[config.mk]
export PLATFORM = ihp-sg13g2
export DESIGN_NAME = fifo_read_ctrl
export DESIGN_NICKNAME = d
export VERILOG_FILES = /design/src/rtl/fifo_pkg.sv /design/src/rtl/fifo_out_buf.sv /design/src/rtl/fifo_read_ctrl.sv
export SDC_FILE = /design/constraint.sdc
export NUM_CORES = 1
export LEC_CHECK = 0
export ABC_AREA = 1
export BUFFER_PORTS_ARGS = -buffer_cell sg13g2_buf_2
export CAP_MARGIN = 20
export CORE_AREA = 18 18 146 149
export DETAILED_ROUTE_END_ITERATION = 12
export DIE_AREA = 0 0 164 167
export SKIP_LAST_GASP = 1
export SLEW_MARGIN = 0
export SYNTH_ARGS = -nofsm -noshare
export SYNTH_HDL_FRONTEND = slang
export SYNTH_HIERARCHICAL = 1
export SYNTH_SLANG_ARGS = --single-unit
[constraint.sdc]
create_clock -name i_rclk -period 3.22 [get_ports i_rclk]
set_input_delay 0.644 -clock i_rclk [delete_from_list [all_inputs] [get_ports i_rclk]]
set_output_delay 0.644 -clock i_rclk [all_outputs]
set_load 0.05 [all_outputs]
[src/rtl/fifo_pkg.sv]
// fifo_pkg
// Shared definitions for the asynchronous FIFO.
//   ADDR_WIDTH_DEF / DATA_WIDTH_DEF : default memory address and word widths
//   ptr_max_t                       : widest pointer the Gray helpers handle
//   bin2gray / gray2bin             : Gray code conversion helpers
//
// The helpers work on a zero-extended ptr_max_t. Leading zeros do not change
// the Gray code of a binary value, and they do not change the binary value of
// a Gray code. A caller of any width up to PTR_MAX_W bits zero-extends its
// operand and truncates the result back to its own width.
package fifo_pkg;

  localparam int ADDR_WIDTH_DEF = 9;
  localparam int DATA_WIDTH_DEF = 8;
  localparam int PTR_MAX_W      = 32;

  typedef logic [PTR_MAX_W-1:0] ptr_max_t;

  function automatic ptr_max_t bin2gray(input ptr_max_t b);
    return (b >> 1) ^ b;
  endfunction

  function automatic ptr_max_t gray2bin(input ptr_max_t g);
    ptr_max_t b;
    b[PTR_MAX_W-1] = g[PTR_MAX_W-1];
    for (int i = PTR_MAX_W - 2; i >= 0; i--) begin
      b[i] = b[i+1] ^ g[i];
    end
    return b;
  endfunction

endpackage

[src/rtl/fifo_out_buf.sv]
// fifo_out_buf
// Two-entry first-in first-out output buffer. It gives the FIFO its
// first-word-fall-through behaviour.
//   i_clk, i_rst    : clock and synchronous active-high reset
//   i_wr_valid      : capture i_wr_data this cycle
//   i_wr_data       : word returning from memory
//   i_pop           : consumer takes the head word (already qualified by valid)
//   o_dout          : head (oldest) word
//   o_dout_valid    : head word present
//   o_occ           : number of buffered words, 0..2
module fifo_out_buf
  import fifo_pkg::*;
#(
  parameter int Data_Width = DATA_WIDTH_DEF
) (
  input  logic                  i_clk,
  input  logic                  i_rst,
  input  logic                  i_wr_valid,
  input  logic [Data_Width-1:0] i_wr_data,
  input  logic                  i_pop,
  output logic [Data_Width-1:0] o_dout,
  output logic                  o_dout_valid,
  output logic [1:0]            o_occ
);

  logic [Data_Width-1:0] r_head;
  logic [Data_Width-1:0] r_tail;
  logic [1:0]            r_occ;

  always_ff @(posedge i_clk) begin
    if (i_rst) begin
      r_head <= '0;
      r_tail <= '0;
      r_occ  <= 2'd0;
    end else begin
      case (r_occ)
        2'd0: begin
          if (i_wr_valid) begin
            r_head <= i_wr_data;
            r_occ  <= 2'd1;
          end
        end
        2'd1: begin
          if (i_wr_valid && i_pop) begin
            r_head <= i_wr_data;
          end else if (i_wr_valid) begin
            r_tail <= i_wr_data;
            r_occ  <= 2'd2;
          end else if (i_pop) begin
            r_occ <= 2'd0;
          end
        end
        2'd2: begin
          // The tail moves up to the head. A word arriving in the same cycle
          // refills the tail slot. A capture without a pop cannot happen here,
          // because the read strobe is throttled by the buffer level.
          if (i_pop) begin
            r_head <= r_tail;
            if (i_wr_valid) begin
              r_tail <= i_wr_data;
            end else begin
              r_occ <= 2'd1;
            end
          end
        end
        default: r_occ <= 2'd0;
      endcase
    end
  end

  assign o_dout       = r_head;
  assign o_dout_valid = (r_occ != 2'd0);
  assign o_occ        = r_occ;

endmodule

[src/rtl/fifo_read_ctrl.sv]
// fifo_read_ctrl
// Read-side control of the asynchronous FIFO, in the read clock domain.
//   i_rclk, i_rrst    : read clock and synchronous active-high reset
//   i_wptr_s          : Gray write pointer, already synchronized to i_rclk
//   i_rd_data         : memory read data, valid the cycle after o_rd_en
//   o_rd_en           : memory read strobe
//   o_rd_addr         : memory read address
//   o_rptr            : registered Gray read pointer, sent to the write domain
//   o_empty           : no unread word left in memory
//   o_almost_empty    : memory occupancy <= Almost_Empty_Thr
//   o_rd_count        : memory occupancy in words
//   o_dout            : head word of the output buffer
//   o_dout_valid      : o_dout holds a word
//   i_dout_ready      : consumer accepts o_dout
module fifo_read_ctrl
  import fifo_pkg::*;
#(
  parameter int Addr_Width       = ADDR_WIDTH_DEF,
  parameter int Data_Width       = DATA_WIDTH_DEF,
  parameter int Almost_Empty_Thr = 4
) (
  input  logic                  i_rclk,
  input  logic                  i_rrst,
  input  logic [Addr_Width:0]   i_wptr_s,
  input  logic [Data_Width-1:0] i_rd_data,
  output logic                  o_rd_en,
  output logic [Addr_Width-1:0] o_rd_addr,
  output logic [Addr_Width:0]   o_rptr,
  output logic                  o_empty,
  output logic                  o_almost_empty,
  output logic [Addr_Width:0]   o_rd_count,
  output logic [Data_Width-1:0] o_dout,
  output logic                  o_dout_valid,
  input  logic                  i_dout_ready
);

  localparam int PW = Addr_Width + 1;

  logic [PW-1:0] r_rbin;
  logic [PW-1:0] r_rptr;
  logic [PW-1:0] r_rd_count;
  logic          r_empty;
  logic          r_almost_empty;
  logic          r_inflight;

  logic [PW-1:0] w_rbin_next;
  logic [PW-1:0] w_rptr_next;
  logic [PW-1:0] w_wbin;
  logic [PW-1:0] w_mem_level;
  logic [1:0]    w_occ;
  logic [2:0]    w_buf_level;
  logic          w_dout_valid;
  logic          w_pop;
  logic          w_rd_en;

  assign w_pop = w_dout_valid & i_dout_ready;

  // This counts the words the buffer will hold after this cycle if no new read
  // is issued. A read is issued only while that count is below two. The word
  // that comes back next cycle then always has a free slot.
  assign w_buf_level = {1'b0, w_occ} + {2'b00, r_inflight} - {2'b00, w_pop};
  assign w_rd_en     = ~r_empty & (w_buf_level < 3'd2);

  assign w_rbin_next = r_rbin + {{Addr_Width{1'b0}}, w_rd_en};
  assign w_rptr_next = PW'(bin2gray(ptr_max_t'(w_rbin_next)));
  assign w_wbin      = PW'(gray2bin(ptr_max_t'(i_wptr_s)));
  assign w_mem_level = w_wbin - w_rbin_next;

  always_ff @(posedge i_rclk) begin
    if (i_rrst) begin
      r_rbin         <= '0;
      r_rptr         <= '0;
      r_rd_count     <= '0;
      r_empty        <= 1'b1;
      r_almost_empty <= 1'b1;
      r_inflight     <= 1'b0;
    end else begin
      r_rbin         <= w_rbin_next;
      r_rptr         <= w_rptr_next;
      r_rd_count     <= w_mem_level;
      r_empty        <= (w_rptr_next == i_wptr_s);
      r_almost_empty <= (w_mem_level <= PW'(Almost_Empty_Thr));
      r_inflight     <= w_rd_en;
    end
  end

  fifo_out_buf #(
    .Data_Width (Data_Width)
  ) u_out_buf (
    .i_clk        (i_rclk),
    .i_rst        (i_rrst),
    .i_wr_valid   (r_inflight),
    .i_wr_data    (i_rd_data),
    .i_pop        (w_pop),
    .o_dout       (o_dout),
    .o_dout_valid (w_dout_valid),
    .o_occ        (w_occ)
  );

  assign o_rd_en        = w_rd_en;
  assign o_rd_addr      = r_rbin[Addr_Width-1:0];
  assign o_rptr         = r_rptr;
  assign o_empty        = r_empty;
  assign o_almost_empty = r_almost_empty;
  assign o_rd_count     = r_rd_count;
  assign o_dout_valid   = w_dout_valid;

endmodule

## Word level (Yosys, flattened, before mapping)

Index checks and enable logic that the tools add are counted.

| cells by class | value |
|---|---|
| add/subtract/negate cells | 4 |
| multiply operators | 0 |
| div/mod/pow operators | 0 |
| $lt $le $gt $ge | 2 |
| equal/unequal tests | 9 |
| shift-type cells | 0 |
| mux-type cells | 15 |
| bitwise gates (word level) | 13 |
| reductions and logical operators | 8 |

Operators with widths:

| cell | count |
|---|---|
| 8-bit 2-to-1 mux | 6 |
| 8-bit one-hot mux with 3 select lines | 1 |
| 8-bit one-hot mux with 2 select lines | 1 |
| 2-bit 2-to-1 mux | 6 |
| 10-bit by 1-bit adder with 10-bit output | 1 |
| 10-bit == test | 1 |
| 10-bit by 3-bit <= comparator with 1-bit output, second input constant | 1 |
| 10-bit subtractor | 1 |
| 9-bit by 10-bit bitwise XOR with 10-bit output | 1 |
| 1-bit bitwise XOR | 9 |
| 2-bit inequality test, second input constant | 3 |
| 2-bit one-hot mux with 3 select lines | 1 |
| 5-bit AND reduction | 1 |
| 2-bit by 1-bit inequality test with 1-bit output, second input constant | 2 |
| 4-bit AND reduction | 1 |
| 2-bit nonzero test | 2 |
| 2-bit by 1-bit adder with 3-bit output | 1 |
| 3-bit by 2-bit < comparator with 1-bit output, second input constant | 1 |
| 3-bit by 2-bit inequality test with 1-bit output, second input constant | 1 |
| 3-bit AND reduction | 1 |
| 3-bit nonzero test | 1 |
| 3-bit by 1-bit subtractor with 3-bit output | 1 |
| 1-bit bitwise AND | 2 |
| 2-bit by 1-bit == test with 1-bit output, second input constant | 1 |
| 4 further kinds | 4 |

| storage, ports and cells | value |
|---|---|
| flip-flop bits (word level) | 51 |
| latch bits | 0 |
| bits in writable memories | 0 |
| bits in read-only memories | 0 |
| logic and storage cells | 60 |
| memories | 0 |

## Depth between registers and ports, before layout

Gate-level depths: netlist of the first run.

| logic depth | value |
|---|---|
| depth after elaboration | 11 |
| depth in mapped cells | 31 |
| gate-level depth less buffers | 31 |

## Cells and area by module

Netlist of the first run, hierarchy kept.

Modules (own cells, without submodules):

| module | instances | cells an instance | area each (um^2) | seq. area each (um^2) |
|---|---|---|---|---|
| fifo_read_ctrl | 1 | 272 | 3663.3 | 1567.6 |
| fifo_out_buf | 1 | 149 | 1899.7 | 881.8 |

## Least setup slack after synthesis of the first run

Ideal clock, no wire load.

| timing | value |
|---|---|
| path kind | in2reg |
| from | in i_dout_ready |
| to | reg r_almost_empty (netlist: o_almost_empty) |
| arrival | 2520 ps |
| data required time | 3102 ps |
| path slack | 582 ps |
| cell stages on the path | 28 |
| cell sequence | nand2_1 -> inv_1 -> nand3_1 -> o21ai_1 -> nand3_1 -> nor2b_2 -> nand2_2 -> nor2_2 -> and2_1 -> inv_1 -> nor2_1 -> inv_1 -> nor2_1 -> inv_1 -> nor2_1 -> inv_1 -> nor2_1 -> inv_1 -> nand2_1 -> inv_1 -> nand2_1 -> nor2b_1 -> nand3_1 -> nand2_2 -> nand2_2 -> nand2_1 -> nor2b_2 -> nor2_1 |

| on the way | value |
|---|---|
| cells in the longest elaborated chain, start to end | 7 |

RTL lines:

| item | line | RTL |
|---|---|---|
| start, declared | fifo_read_ctrl.sv:34 | `input logic i_dout_ready` |
| 1-bit bitwise AND | fifo_read_ctrl.sv:56 | `assign w_pop = w_dout_valid & i_dout_ready;` |
| named net w_pop | fifo_read_ctrl.sv:53 | `logic w_pop;` |
| 3-bit by 1-bit subtractor with 3-bit output | fifo_read_ctrl.sv:61 | `assign w_buf_level = {1'b0, w_occ} + {2'b00, r_inflight} - {2'b00, w_pop};` |
| 3-bit by 2-bit < comparator with 1-bit output | fifo_read_ctrl.sv:62 | `assign w_rd_en = ~r_empty & (w_buf_level < 3'd2);` |
| 1-bit bitwise AND | fifo_read_ctrl.sv:62 |  |
| 10-bit by 1-bit adder with 10-bit output | fifo_read_ctrl.sv:64 | `assign w_rbin_next = r_rbin + {{Addr_Width{1'b0}}, w_rd_en};` |
| 10-bit subtractor | fifo_read_ctrl.sv:67 | `assign w_mem_level = w_wbin - w_rbin_next;` |
| 10-bit by 3-bit <= comparator with 1-bit output | fifo_read_ctrl.sv:82 | `r_almost_empty <= (w_mem_level <= PW'(Almost_Empty_Thr));` |
| end signal, assigned | fifo_read_ctrl.sv:82 |  |
| end, declared | fifo_read_ctrl.sv:43 | `logic r_almost_empty;` |

The timed path passes the listed nets, and every way through them passes these cells.
A chain may end at the register's enable or synchronous reset.

## Worst setup path after layout of the first run

| timing | value |
|---|---|
| from | in i_wptr_s[9] |
| to | reg r_almost_empty (netlist: o_almost_empty) |

| on the way | value |
|---|---|
| cells in the longest elaborated chain, start to end | 11 |

RTL lines:

| item | line | RTL |
|---|---|---|
| start, declared | fifo_read_ctrl.sv:24 | `input logic [Addr_Width:0] i_wptr_s,` |
| 1-bit bitwise XOR (9 in a row) | fifo_pkg.sv:27 | `b[i] = b[i+1] ^ g[i];` |
| 10-bit subtractor * | fifo_read_ctrl.sv:67 |  |
| 10-bit by 3-bit <= comparator with 1-bit output * | fifo_read_ctrl.sv:82 |  |

Every way passes the cells marked *; elsewhere a longest branch is shown, timed or not.

==> flow_metrics.tcl, run 1 <==
set metrics [dict create \
    antenna_left 0 \
    n_tap_cell 0 \
    initial_core_util_pct 33.9 \
    whs_path_depth 3 \
    final.period_utilization_pct 85.5 \
    die_area_sq_um 27400 \
    syn_avg_cell_area_sq_um 13.2 \
    holdBufCountCts 0 \
    cts.clk_slew.worst_paths_ns 0.05 \
    criticalPathCategory "in -> reg" \
    r2r_slack_ns 0.62 \
    drt_first_iter_violations 116 \
    synth_ff_type "dfrbpq_1" \
    wl_per_cell_microns 17.6 \
    yosys.area.top_type "dfrbpq_1" \
    drt_wl_total_mm 9.69 \
    holdPathEnd "u_out_buf/r_tail[0]" \
    setup_tns_ns 0 \
    gr-total-overflow 0 \
    grt_max_degree 9 \
    cap_viol_max_count 0 \
    drt_first_pass_iters 4 \
    via_per_inst 4.83 \
    p_leak_nw 629 \
    r2r_start "u_out_buf/o_occ[1]" \
    outcome "completed" \
    cts_tree "done" \
    yosysSeqAreaShare_pct 44.0 \
    worstPathArrival_ns 2.87 \
    synth_area_sq_um 5560 \
    slew_headroom_pct 89.2 \
    hold_path.class "reg -> reg" \
    regToRegEndpoint "o_almost_empty" \
    min_from "u_out_buf/r_tail[0]" \
    portBuffers 61 \
    grtUsageTotal_pct 5.02 \
    final_nets 567 \
    worst_pin_slew_ns 0.271 \
    cp_max_fo 4 \
    place.gp.congestion 0.476 \
    fmax_mhz 363 \
    grt_pass1_vias 2778 \
    peakVddDrop_v 0.00214 \
    fillerInstances 1090 \
    synth_cell_types 26 \
    cp-start-kind "input pin" \
    post_cts_resized 0 \
    ys_ff_latch 50 \
    worstRegToRegCells 30 \
    setup_viol_count_final 0 \
    cts_buffers 9 \
    vias 2657 \
    slew_viol_final 0 \
    ys_top_cells_by_area "dfrbpq_1 44%, nand2_1 9.5%, nand3_1 8.2%" \
    hold_violations 0 \
    grt_pass1_wl_mm 15.9 \
    synth_warnings 4 \
    synth_commonest_cells "73 x nand2_1, 64 x inv_1, 62 x nor2_1" \
    dp_hpwl_mm 8.09 \
    postCtsSetupBuffers 0 \
    yosysMostFrequentCell "nand2_1" \
    rsz0062_at_grt "false" \
    drv_fanout 0 \
    numClockSinks 50 \
    finalCriticalPeriod_ns 2.75 \
    clockBufferDepth 2 \
    rows 34 \
    cp-end-kind "flip-flop" \
    power.density_nw_per_um2 222 \
    htreeDepth 3 \
    worstSkewPairLatency_ns 0.24 \
    core_area_sq_um 16400 \
    synth_cells 421 \
    fp.dieH_microns 167 \
    finalClockSkew_ns 0.00955 \
    antennaDiodeCount 0 \
    total_power_mw 1.48 \
    synth_top_area_share_pct 44.0 \
    cts-root-buf "buf_4" \
    antenna_found_initial 0 \
    drive_gt1_share_pct 18.5 \
    pin_count 62 \
    areaGrowthSynthToFinish_pct 19.5 \
    die_x_microns 164 \
    worstPathRequired_ns 3.34 \
    remaining_drc_errors 0 \
]
-- cells by family after synthesis --
logic type	synth area share, %
AO/OA/AOI/OAI	3.88
XOR/XNOR	7.31
buffers and inverters	8.12
flip-flops	44.0
other	0.261
AND/OR/NAND/NOR	36.4
-- registers in the layout, indices dropped and copies added, names as in the netlist --
signal,count
u_out_buf/o_dout,8
o_almost_empty,1
o_empty,1
u_out_buf/o_occ,2
r_inflight,1
o_rptr,9
o_rd_count,10
u_out_buf/r_tail,8
r_rbin,10
-- worst max-delay path: stages --
cell and delay, ns:
buf_2 0.08, xor2_1 0.19, nand2_2 0.10, nand3_1 0.09, nand3_1 0.16, nand3_1 0.11
nand2_2 0.09, nand2_2 0.04, nand3_1 0.13, nand2_2 0.09, nand2_2 0.07, nand2_2 0.04
xor2_1 0.14, nand2_2 0.09, nand2_2 0.04, nand2_2 0.06, nand2_2 0.05, nand2_1 0.06
nand2_2 0.05, nand2_1 0.05, nand2_1 0.05, nand3_1 0.09, nand2_1 0.06, nand2_1 0.05
nand2_1 0.04, nand3_1 0.10, nand2_1 0.06, nor2_1 0.03
-- layout by cell type (no fill, tap or decap) --
| cell | n |
|---|---|
| o21ai_1 | 13 |
| or2_1 | 1 |
| nand4_1 | 1 |
| xor2_1 | 7 |
| nor3_1 | 3 |
| nor2b_1 | 13 |
| nor2b_2 | 2 |
| nor4_1 | 1 |
| nor2_2 | 3 |
| dfrbpq_1 | 50 |
| and2_1 | 5 |
| a21oi_1 | 8 |
| and3_1 | 1 |
| buf_4 | 9 |
| xnor2_1 | 21 |
| buf_1 | 14 |
| nor2_1 | 62 |
| nand3_1 | 50 |
| nand2_2 | 25 |
| inv_1 | 70 |
| a21o_1 | 2 |
| tiehi | 50 |
| nand2_1 | 73 |
| nand2b_1 | 3 |
| buf_2 | 61 |
| inv_4 | 2 |
-- stage by stage --
step / utilization (%) / cell area [sq um] / worst slack (ns) / hold slack (ns) / std cells
global placement: 39.5 / 6480 / 0.263 / 0.346 / 535
global route: 40.5 / 6650 / 0.179 / 0.380 / 550
finish: 40.5 / 6650 / 0.466 / 0.362 / 550
detailed placement: 39.5 / 6480 / 0.218 / 0.352 / 535
floorplan: - / 5910 / 0.582 / 0.332 / 469
CTS: 40.5 / 6650 / 0.464 / 0.366 / 550
-- cell type report --
type | count | area, sq um | share of cell area [%]
clock buffer | 9 | 131 | 1.97
clock inverter | 6 | 32.7 | 0.491
sequential | 50 | 2450 | 36.8
timing repair buffer | 75 | 655 | 9.85
tie | 50 | 363 | 5.46
multi-input combinational | 294 | 2650 | 39.8
inverter | 66 | 370 | 5.57
-- report_power, final --
group | internal, mW | total, mW | switching (mW)
Clock | 0.109 | 0.254 | 0.144
Sequential | 0.896 | 0.909 | 0.0130
Combinational | 0.106 | 0.314 | 0.208
-- metal layers --
metal	routed length, microns	track usage, %	up-vias
Metal1	-	-	1529
Metal3	4320	8.27	32
Metal4	131	0	0
Metal2	5250	12.1	1096
Metal5	0	0	-
-- how the worst max path moves through the flow --
stage          slack [ns]         start  cells after the start              to
2_1_floorplan        0.58  i_dout_ready                     28  o_almost_empty
3_3_place_gp         0.26   i_wptr_s[9]                     28  o_almost_empty
3_5_place_dp         0.22   i_wptr_s[9]                     28  o_almost_empty
4_1_cts              0.46   i_wptr_s[9]                     28  o_almost_empty
5_1_grt              0.18   i_wptr_s[8]                     29  o_almost_empty
6_report             0.47   i_wptr_s[9]                     28  o_almost_empty
Power figures use the tool's default switching activity.
==> run 2, diff against run 1 <==
==> constraint.sdc (replaced) <==
create_clock -name i_rclk -period 3.22 [get_ports i_rclk]
set_input_delay 0.322 -clock i_rclk [delete_from_list [all_inputs] [get_ports i_rclk]]
set_output_delay 0.322 -clock i_rclk [all_outputs]
set_load 0.05 [all_outputs]
==> flow_metrics.tcl, run 2 (same netlist as run 1, synthesis figures left out) <==
set metrics [dict create \
    cts_buffers 9 \
    pin_count 62 \
    worst_pin_slew_ns 0.288 \
    finalClockSkew_ns 0.00345 \
    peakVddDrop_v 0.00501 \
    via_per_inst 4.90 \
    rsz0062_at_grt "false" \
    gr-total-overflow 0 \
    fmax_mhz 362 \
    hold_violations 0 \
    slowest_stage "dfrbpq_1" \
    worst_slack_ns 0.455 \
    wl_per_cell_microns 17.8 \
    place.gp.congestion 0.473 \
    die_area_sq_um 27400 \
    cp-end-kind "flip-flop" \
    fp.dieH_microns 167 \
    slew_headroom_pct 88.5 \
    criticalPathCategory "reg -> reg" \
    worstPathRequired_ns 3.34 \
    drv_fanout 0 \
    cts.clk_slew.worst_paths_ns 0.05 \
    antenna_left 0 \
    htreeDepth 3 \
    hold_path.class "in -> reg" \
    antennaDiodeCount 0 \
    final.period_utilization_pct 85.9 \
    stdcell_count 549 \
    die_x_microns 164 \
    drt_first_iter_violations 115 \
    most-common-layout-cells "73 x nand2_1, 70 x inv_1, 62 x nor2_1, 61 x buf_2" \
    holdBufCountCts 0 \
    areaGrowthSynthToFinish_pct 19.4 \
    final_nets 566 \
    grt_pass1_wl_mm 15.8 \
    multi_input_area_sq_um 2650 \
    area.sequential_sq_um 2450 \
    min_from "i_rd_data[6]" \
    final_core_util_pct 40.5 \
    drt_first_pass_iters 4 \
    postCtsSetupBuffers 0 \
    grt_max_degree 9 \
    placed_cells 534 \
    n_tap_cell 0 \
    initial_core_util_pct 33.9 \
    cap_viol_max_count 0 \
    cp-start-kind "flip-flop" \
    cts-root-buf "buf_4" \
    startpoint "u_out_buf/o_occ[1]" \
    worstPathArrival_ns 2.89 \
    final_common_cell "nand2_1" \
    post_cts_resized 0 \
    remaining_drc_errors 0 \
    core_area_sq_um 16400 \
    cts_tree "done" \
    crit_top_cell "inv_1" \
    drive_gt1_share_pct 18.6 \
    finalCriticalPeriod_ns 2.77 \
    p_leak_nw 626 \
    power.density_nw_per_um2 222 \
    dp_hpwl_mm 8.17 \
    grtUsageTotal_pct 5.00 \
    worstSkewPairLatency_ns 0.23 \
    drt_wl_total_mm 9.78 \
    slew_viol_final 0 \
    place_ws_ns 0.460 \
    critPathMaxStageDelay_ns 0.25 \
    antenna_found_initial 0 \
    grt_pass1_vias 2695 \
    setup_viol_count_final 0 \
    vias 2691 \
    portBuffers 61 \
    cp_max_fo 6 \
    numClockSinks 50 \
    setup_tns_ns 0 \
    clockBufferDepth 2 \
    rows 34 \
    fillerInstances 1101 \
    r2r_start "u_out_buf/o_occ[1]" \
    outcome "completed" \
]
## run 2: changes by cell type in the layout (fill, tap and decap cells not counted), sizes merged
cell and delta:
buf -1
## run 2: power breakdown
group          total [mW]  internal (mW)  switching, mW
Clock               0.254          0.109          0.144
Combinational       0.313          0.106          0.207
Sequential          0.910          0.896         0.0133
## run 2: worst max-delay path: cells and delay by family, from the launching register on
kind / cells / cell delay, ns
AOI/OAI and AO/OA: 1 / 0.07
and+or+nand+nor: 21 / 1.81
buffers and inverters: 8 / 0.54
DFF: 1 / 0.25
## run 2: final timing paths
kind,end,slack [ns],cells past startpoint
max reg2reg,o_almost_empty,0.45,30
max,o_almost_empty,0.45,30
min,u_out_buf/r_tail[6],0.35,5
min reg2reg,u_out_buf/r_tail[7],0.37,3
## run 2: layout make-up
type	instances	area share, %
tie cells	50	5.46
clock inverters	6	0.492
inverters	66	5.57
multi-input cells	294	39.9
clock buffers	9	1.97
repair buffers	74	9.75
flip-flops and latches	50	36.9
## run 2: metrics by stage
stage          instance area, sq um  power [mW]  hold WS (ns)
4_1_cts                        6640        1.49         0.327
2_1_floorplan                  5910        1.16         0.332
5_1_grt                        6640        1.55         0.340
3_5_place_dp                   6480        1.24         0.351
3_3_place_gp                   6480        1.23         0.347
6_report                       6640        1.48         0.348
## run 2: per-layer routing
metal   vias up  GRT usage [%]  routed length (microns)  share of wire, %
Metal5        -              0                        8             0.082
Metal1     1528              -                        -                 -
Metal2     1118           12.8                     5430                55
Metal3       43           7.73                     4160                42
Metal4        2              0                      190               1.9
==> run 3, diff against run 2 <==
--- a/config.mk
+++ b/config.mk
@@ -11,6 +11,7 @@
 export CORE_AREA = 18 18 146 149
 export DETAILED_ROUTE_END_ITERATION = 12
 export DIE_AREA = 0 0 164 167
+export RECOVER_POWER = 25
 export SKIP_LAST_GASP = 1
 export SLEW_MARGIN = 0
 export SYNTH_ARGS = -nofsm -noshare
==> flow_metrics.tcl, run 3 (same netlist as run 1, synthesis figures left out) <==
set metrics [dict create \
    numClockSinks 50 \
    drive_gt1_share_pct 14.6 \
    postCtsSetupBuffers 0 \
    htreeDepth 3 \
    antennaDiodeCount 0 \
    hold_path.class "in -> reg" \
    cts_tree "done" \
    fillerInstances 1105 \
    vias 2675 \
    cap_viol_max_count 0 \
    hold_violations 0 \
    crit_top_cell "inv_1" \
    peakVddDrop_v 0.00551 \
    grt_pass1_vias 2695 \
    initial_core_util_pct 33.9 \
    worstSkewPairLatency_ns 0.23 \
    antenna_left 0 \
    power.density_nw_per_um2 223 \
    cpLargestDelayFamily "simple AND/OR/NAND/NOR gates" \
    wl_per_cell_microns 17.8 \
    cp-end-kind "flip-flop" \
    grtUsageTotal_pct 5.00 \
    die_x_microns 164 \
    clockBufferDepth 2 \
    final.period_utilization_pct 85.6 \
    setup_tns_ns 0 \
    die_area_sq_um 27400 \
    p_leak_nw 626 \
    finalClockSkew_ns 0.00303 \
    worstPathArrival_ns 2.88 \
    remaining_drc_errors 0 \
    rows 34 \
    critPathMaxStageDelay_ns 0.25 \
    criticalPathCategory "reg -> reg" \
    final_core_util_pct 40.2 \
    cp_max_fo 6 \
    n_tap_cell 0 \
    cp-start-kind "flip-flop" \
    finalCriticalPeriod_ns 2.76 \
    fmax_mhz 363 \
    core_area_sq_um 16400 \
    place.gp.congestion 0.473 \
    final_common_cell "nand2_1" \
    pin_count 62 \
    dp_hpwl_mm 8.17 \
    cts.clk_slew.worst_paths_ns 0.05 \
    outcome "completed" \
    grt_pass1_wl_mm 15.8 \
    drv_fanout 0 \
    portBuffers 61 \
    worst_pin_slew_ns 0.289 \
    post_cts_resized 0 \
    drt_wl_total_mm 9.75 \
    gr-total-overflow 0 \
    slowest_stage "dfrbpq_1" \
    drt_first_iter_violations 104 \
    fp.dieH_microns 167 \
    setup_viol_count_final 0 \
    worst-path-buf-inv 8 \
    slew_headroom_pct 88.5 \
    most-common-layout-cells "73 x nand2_1, 70 x inv_1, 62 x nor2_1" \
    cts-root-buf "buf_4" \
    via_per_inst 4.87 \
    cts_buffers 9 \
    final_nets 566 \
    areaGrowthSynthToFinish_pct 18.7 \
    holdBufCountCts 0 \
    drt_first_pass_iters 4 \
    slew_viol_final 0 \
    grt_max_degree 9 \
    antenna_found_initial 0 \
    rsz0062_at_grt "false" \
    worstPathRequired_ns 3.34 \
]
## run 3: routing by layer
layer | up-vias | routed length, microns | track usage (%)
Metal1 | 1526 | - | -
Metal2 | 1113 | 5420 | 12.8
Metal3 | 36 | 4150 | 7.73
Metal4 | 0 | 177 | 0
Metal5 | - | 0 | 0
## run 3: layout make-up
type,count,area [sq um],share of cell area (%)
clock buffer,9,131,1.98
clock inverter,6,32.7,0.495
inverter,66,370,5.61
multi-input combinational,294,2650,40.1
sequential,50,2450,37.1
tie,50,363,5.50
timing repair buffer,74,608,9.21
## run 3: metrics by stage
step,instance area [sq um],instances,power [mW],hold WS [ns],setup WS [ns]
2_1_floorplan,5910,469,1.16,0.332,0.693
3_3_place_gp,6480,534,1.23,0.347,0.527
3_5_place_dp,6480,534,1.24,0.351,0.460
4_1_cts,6640,549,1.49,0.327,0.433
5_1_grt,6600,549,1.54,0.340,0.0206
6_report,6600,549,1.47,0.348,0.464
## run 3: where the power goes
group,switching [mW],internal [mW],total [mW]
clock network,0.145,0.109,0.254
logic,0.207,0.0993,0.306
registers,0.0127,0.896,0.909
total,0.365,1.10,1.47
## run 3: worst paths after layout
path                  startpoint                   to  slack (ns)  cells past startpoint
max           u_out_buf/o_occ[1]       o_almost_empty        0.46                     30
min                 i_rd_data[6]  u_out_buf/r_tail[6]        0.35                      5
max reg2reg   u_out_buf/o_occ[1]       o_almost_empty        0.46                     30
min reg2reg  u_out_buf/r_tail[7]  u_out_buf/r_tail[7]        0.37                      3
## run 3: worst register-to-register path: cells and delay by family (launching register included)
family	cells	stage delay, ns
buf+inv	8	0.53
simple gates	21	1.80
flops	1	0.25
compound gates	1	0.07
